`src/rtl/gamedefs_pkg.sv`:
```
// Shared drawing-pipeline definitions: screen geometry, color width and the pixel records
// passed between the draw datapath, the plot stage and the VGA adapter.
package gamedefs_pkg;

    localparam int SCREEN_W = 160;
    localparam int SCREEN_H = 120;
    localparam int COLOR_W  = 3;
    localparam int X_W      = 8;
    localparam int Y_W      = 7;

    localparam logic [COLOR_W-1:0] BLACK = 3'b000;

    typedef struct packed {
        logic [X_W-1:0]     x;
        logic [Y_W-1:0]     y;
        logic [COLOR_W-1:0] color;
    } pixel_t;

    // One stage of the coordinate delay line that waits out the color ROM latency.
    typedef struct packed {
        logic           vld;
        logic           fe;
        logic           spr;
        logic [X_W-1:0] x;
        logic [Y_W-1:0] y;
    } dline_t;

endpackage

```
`src/rtl/plot_fifo.sv`:
```
// Synchronous pixel FIFO with first-word-fall-through head. A write while full is dropped
// unless a read happens in the same cycle, so stored contents are never corrupted.
module plot_fifo
    import gamedefs_pkg::*;
#(
    parameter int DEPTH = 8,
    localparam int AW = $clog2(DEPTH)
) (
    input  logic        clk,
    input  logic        reset,
    input  logic        wr,
    input  logic        rd,
    input  pixel_t      din,
    output pixel_t      dout,
    output logic        empty,
    output logic        full,
    output logic [AW:0] count
);

    localparam logic [AW:0] FULL_CNT = DEPTH[AW:0];

    pixel_t        mem_q [DEPTH];
    logic [AW-1:0] wr_ptr_q, wr_ptr_d;
    logic [AW-1:0] rd_ptr_q, rd_ptr_d;
    logic [AW:0]   count_q, count_d;
    logic          wr_en, rd_en;

    always_comb begin
        rd_en    = rd && (count_q != '0);
        wr_en    = wr && ((count_q != FULL_CNT) || rd_en);
        wr_ptr_d = wr_ptr_q;
        rd_ptr_d = rd_ptr_q;
        count_d  = count_q;
        if (wr_en) wr_ptr_d = wr_ptr_q + 1'b1;
        if (rd_en) rd_ptr_d = rd_ptr_q + 1'b1;
        case ({wr_en, rd_en})
            2'b10:   count_d = count_q + 1'b1;
            2'b01:   count_d = count_q - 1'b1;
            default: count_d = count_q;
        endcase
    end

    always_ff @(posedge clk) begin
        if (wr_en) mem_q[wr_ptr_q] <= din;
    end

    always_ff @(posedge clk) begin
        if (reset) begin
            wr_ptr_q <= '0;
            rd_ptr_q <= '0;
            count_q  <= '0;
        end else begin
            wr_ptr_q <= wr_ptr_d;
            rd_ptr_q <= rd_ptr_d;
            count_q  <= count_d;
        end
    end

    assign dout  = mem_q[rd_ptr_q];
    assign empty = (count_q == '0);
    assign full  = (count_q == FULL_CNT);
    assign count = count_q;

endmodule

```
`src/rtl/plot_stage.sv`:
```
// Plot stage: aligns draw-FSM pixels with the color ROM latency, clips off-screen pixels,
// buffers them for the VGA adapter and paces the FSM. Define PLOT_STAGE_TRANSPARENCY_EN to drop KEY-colored sprite pixels.
module plot_stage
    import gamedefs_pkg::*;
#(
    parameter int                 ROM_LAT = 1,
    parameter int                 DEPTH   = 8,
    parameter int                 SLACK   = 2,
    parameter int                 X_MAX   = SCREEN_W,
    parameter int                 Y_MAX   = SCREEN_H,
    parameter logic [COLOR_W-1:0] KEY     = BLACK
) (
    input  logic               clk,
    input  logic               reset,
    input  logic               pixValid,
    input  logic [X_W-1:0]     x,
    input  logic [Y_W-1:0]     y,
    input  logic               spriteMode,
    input  logic [COLOR_W-1:0] color,
    input  logic               frameEnd,
    input  logic               vgaReady,
    output logic [X_W-1:0]     vgaX,
    output logic [Y_W-1:0]     vgaY,
    output logic [COLOR_W-1:0] vgaColor,
    output logic               plot,
    output logic               stall,
    output logic               drawDone,
    output logic [14:0]        pixelCount
);

    localparam int          AW        = $clog2(DEPTH);
    localparam int          STALL_OCC = DEPTH - SLACK;
    localparam logic [AW:0] STALL_AT  = STALL_OCC[AW:0];
    localparam logic [X_W:0] X_LIM    = X_MAX[X_W:0];
    localparam logic [Y_W:0] Y_LIM    = Y_MAX[Y_W:0];

    // Pixels already in the delay line when stall rises must still fit in the FIFO.
    if (SLACK < ROM_LAT) begin : g_slack_chk
        $error("plot_stage: SLACK must be >= ROM_LAT");
    end
    if (SLACK >= DEPTH) begin : g_slack_depth_chk
        $error("plot_stage: SLACK must be < DEPTH");
    end
    if (ROM_LAT < 1) begin : g_lat_chk
        $error("plot_stage: ROM_LAT must be >= 1");
    end
    if (DEPTH < 4 || (1 << AW) != DEPTH) begin : g_depth_chk
        $error("plot_stage: DEPTH must be a power of two >= 4");
    end

    dline_t [ROM_LAT-1:0] dl_q, dl_d;
    dline_t      tail;
    logic        pipe_busy, in_bounds, accept;
    pixel_t      fifo_din, fifo_dout, head_q, head_d, shown;
    logic        fifo_empty, unused_full, xfer, done;
    logic [AW:0] fifo_count;
    logic        pending_q, pending_d;
    logic [14:0] pix_cnt_q, pix_cnt_d;

`ifndef PLOT_STAGE_TRANSPARENCY_EN
    logic unused_spr;
    assign unused_spr = ^{tail.spr, KEY};
`endif

    always_comb begin
        dl_d[0] = {pixValid, frameEnd, spriteMode, x, y};
        for (int i = 1; i < ROM_LAT; i++) dl_d[i] = dl_q[i-1];
        tail      = dl_q[ROM_LAT-1];
        pipe_busy = 1'b0;
        for (int i = 0; i < ROM_LAT; i++) pipe_busy = pipe_busy | dl_q[i].vld;

        in_bounds = tail.vld && ({1'b0, tail.x} < X_LIM) && ({1'b0, tail.y} < Y_LIM);
`ifdef PLOT_STAGE_TRANSPARENCY_EN
        accept = in_bounds && !(tail.spr && (color == KEY));
`else
        accept = in_bounds;
`endif
        fifo_din = {tail.x, tail.y, color};

        xfer   = !fifo_empty && vgaReady;
        head_d = xfer ? fifo_dout : head_q;
        shown  = fifo_empty ? head_q : fifo_dout;

        // A frameEnd landing while a frame is still pending folds into that one drawDone.
        done      = pending_q && !pipe_busy && fifo_empty;
        pending_d = pending_q ? !done : tail.fe;

        pix_cnt_d = (xfer && (pix_cnt_q != '1)) ? pix_cnt_q + 1'b1 : pix_cnt_q;
    end

    always_ff @(posedge clk) begin
        if (reset) begin
            dl_q      <= '0;
            head_q    <= '0;
            pending_q <= 1'b0;
            pix_cnt_q <= '0;
        end else begin
            dl_q      <= dl_d;
            head_q    <= head_d;
            pending_q <= pending_d;
            pix_cnt_q <= pix_cnt_d;
        end
    end

    plot_fifo #(.DEPTH(DEPTH)) u_fifo (
        .clk   (clk),
        .reset (reset),
        .wr    (accept),
        .rd    (xfer),
        .din   (fifo_din),
        .dout  (fifo_dout),
        .empty (fifo_empty),
        .full  (unused_full),
        .count (fifo_count)
    );

    assign vgaX       = shown.x;
    assign vgaY       = shown.y;
    assign vgaColor   = shown.color;
    assign plot       = !fifo_empty;
    assign stall      = (fifo_count >= STALL_AT);
    assign drawDone   = done;
    assign pixelCount = pix_cnt_q;

endmodule

```
`config.mk`:
```
export PLATFORM = ihp-sg13g2
export DESIGN_NAME = plot_stage
export DESIGN_NICKNAME = d
export VERILOG_FILES = /design/src/rtl/gamedefs_pkg.sv /design/src/rtl/plot_fifo.sv /design/src/rtl/plot_stage.sv
export SDC_FILE = /design/constraint.sdc
export NUM_CORES = 1
export LEC_CHECK = 0
export ABC_AREA = 1
export BUFFER_PORTS_ARGS = -buffer_cell sg13g2_buf_2
export CAP_MARGIN = 10
export CORE_UTILIZATION = 44
export CTS_CLUSTER_DIAMETER = 100
export DETAILED_ROUTE_END_ITERATION = 7
export PLACE_DENSITY = 0.72
export SLEW_MARGIN = 20
export SYNTH_ARGS = -nofsm -noshare
export SYNTH_HDL_FRONTEND = slang
export SYNTH_SLANG_ARGS = --single-unit
```
`constraint.sdc`:
```
create_clock -name clk -period 3.81 [get_ports clk]
set_input_delay 0.5715 -clock clk [delete_from_list [all_inputs] [get_ports clk]]
set_output_delay 0.5715 -clock clk [all_outputs]
set_load 0.005 [all_outputs]
```
==> results.tsv <==
metric	value	unit
outcome	completed	
first_global_vias	7865	
grt_usage	7.162	%
drc	0	
die_w	235.8	um
die-height	235.8	um
crit_path_end_kind	output port	
firstDrtPassIters	4	
synth-seq-area-share	57.45	%
dpl.hpwl	22.69	mm
cp_num_cells	11	
grt_max_degree	9	
power_density	285.8	mW/mm2
drv_cap	0	
worstMarginPinSlew	0.3896	ns
crit_path_frequent_cell	buf_1	
h-tree-depth	2	
globalplace.congestion	0.4684	
worstPathArrival	2.16	ns
clock_latency	0.30	ns
io_pins	60	
synth.distinct_cells	29	
ys_top_cells_by_area	dfrbpq_1 57%, o21ai_1 12%, nand2_1 6.3%, a21oi_1 5.6%, nor2_1 2.9%	
syn_inst	1098	
finalCriticalPeriod	2.736	ns
drv_fanout	0	
cpLargestDelayFamily	buffers and inverters	
cp.required	3.24	ns
ys_ff_latch	208	
routedWlPerCell	21.06	um
critPathMaxStageDelay	0.27	ns
area_delta_synth_final	19.48	%
gr-total-overflow	0	
die_area	0.05559	mm2
rows	52	
final-hold-violation-count	0	
synth_top_area_share	57.45	%
maxSlewViolCount	0	
yosys_warnings	1	
nNetsFinal	1447	
cts_tree	done	
vias	7719	
numCtsBuffers	31	
cts_num_sinks	208	
ir_drop	16620	uV
fin_cells	1423	
hold_path_depth	2	
crit_type	reg2out	
critical_path.max_fanout	8	
nFillCells	2194	
postRouteWirelength	29.97	mm
coreArea	0.03934	mm2
worstHoldPathType	reg2reg	
tap-cell-count	0	
cp_slowest_cell	dfrbpq_1	
start_util	45.08	%
power	6.058	mW
regArea	0.01019	mm2
skew	0.007204	ns
leakagePower	1240	nW
grt_pass1_wl	48.23	mm
port_buffers	58	
max_freq	365.5	MHz
max-slew-margin-rel	84.46	%
min_period_over_period	71.80	%
cp-start-kind	flip-flop	
crit_buf_inv	6	
clk_pin_slew	0.03	ns
syn_area_per_cell	16.15	um2
cts_setup_buffers	0	
antenna_found_initial	0	
drive_above_1_share	8.925	%
cts_hold_buf	0	
synth_area_leader_cell	dfrbpq_1	
clk_path_buf_depth	3	
setup_tns	0	ns
num_antenna_cells	0	
post_cts_resized	0	
multiInputGateArea	0.006316	mm2
place_inst	1390	
drt-initial-drc-count	388	
vias_per_cell	5.424	
root_buffer	buf_8	
grt_setup_unrepaired	false	
syn_area	0.01774	mm2
cp_cell_sequence	inv_1 -> buf_1 -> buf_1 -> buf_1 -> buf_1 -> nand2b_1 -> nand3_1 -> nand3_1 -> o21ai_1 -> a21oi_1 -> buf_2	
worst-r2r-cell-count	10	
drtAntennaViolNets	0	
report.final.setup_viol	0	
[where the power goes]
group / switching (mW) / internal, mW
Sequential: 0.0843 / 3.27
Clock: 0.607 / 1.16
Combinational: 0.584 / 0.358
[per-layer routing]
layer / up-vias / global-route usage [%] / wire (um)
Metal5: - / 0 / 0
Metal4: 0 / 0.05474 / 561
Metal3: 97 / 12.44 / 14200
Metal2: 3382 / 16.49 / 15210
Metal1: 4240 / - / -
[flip-flops by register name, indices dropped and copies added, names as in the netlist, named ones only]
register         cells
head_q              18
u_fifo.count         4
pending_q            1
u_fifo.rd_ptr_q      3
u_fifo.mem_q       144
dl_q                16
pipe_busy            1
u_fifo.wr_ptr_q      3
pixelCount          15
[area by class of cell]
type                            count  area share [%]
Clock buffer                       33           6.550
Inverter                           84           2.363
Multi-Input combinational cell    727           29.80
Sequential cell                   208           48.08
Tie cell                          208           7.123
Timing Repair Buffer              163           6.079
[path summary, 6_finish.rpt]
kind,startpoint,end,slack (ns)
worst max-delay path,flip-flop,vgaX[2],1.07
worst min-delay path,u_fifo.mem_q[6][17],u_fifo.mem_q[6][17],0.28
worst max register to register,dl_q[12],u_fifo.mem_q[2][1],1.80
worst min register to register,u_fifo.mem_q[6][17],u_fifo.mem_q[6][17],0.28
[worst min-delay path, delay by kind of cell, from the launching register on]
| kind | cells | cell delay [ns] |
|---|---|---|
| flip-flops | 1 | 0.17 |
| AND/OR/NAND/NOR | 1 | 0.04 |
| AO/OA/AOI/OAI | 1 | 0.04 |
[through the flow]
stage | hold WS (ns) | util (%) | worst slack, ns | instance area (um2)
5_1_grt | 0.2997 | 53.86 | 0.7941 | 21190
3_3_place_gp | 0.2756 | 50.34 | 1.435 | 19800
4_1_cts | 0.2872 | 53.86 | 1.079 | 21190
2_1_floorplan | 0.2657 | - | 2.223 | 19240
3_5_place_dp | 0.2789 | 50.34 | 1.403 | 19800
6_report | 0.2836 | 53.86 | 1.074 | 21190
[synthesized netlist by cell type (all sizes together)]
cell,n
and3,2
nor2,72
nor3,15
nand3,49
buf,78
xnor2,6
nor2b,22
a21o,1
inv,84
dfrbpq,208
nand2,166
nand4,2
nand2b,37
a21oi,113
o21ai,240
nor4,1
and2,1
tiehi,1
[logic make-up after synthesis]
kind of cell,count (synthesis),share of synthesized area (%)
compound gates,354,18.22
xor+xnor,6,0.4910
buf+inv,162,6.905
flops,208,57.45
other cells,1,0.04092
simple gates,367,16.90
[cells in the final DEF (no fill, tap or decap), drive strengths merged]
cell type and n:
inv 84, a21o 1, xnor2 6, nor2 72, and2 1, nor2b 22
nand2b 37, tiehi 208, a21oi 113, nor4 1, dfrbpq 208, buf 196
nor3 15, nand4 2, nand3 49, o21ai 240, nand2 166, and3 2
Power figures use the tool's default switching activity.
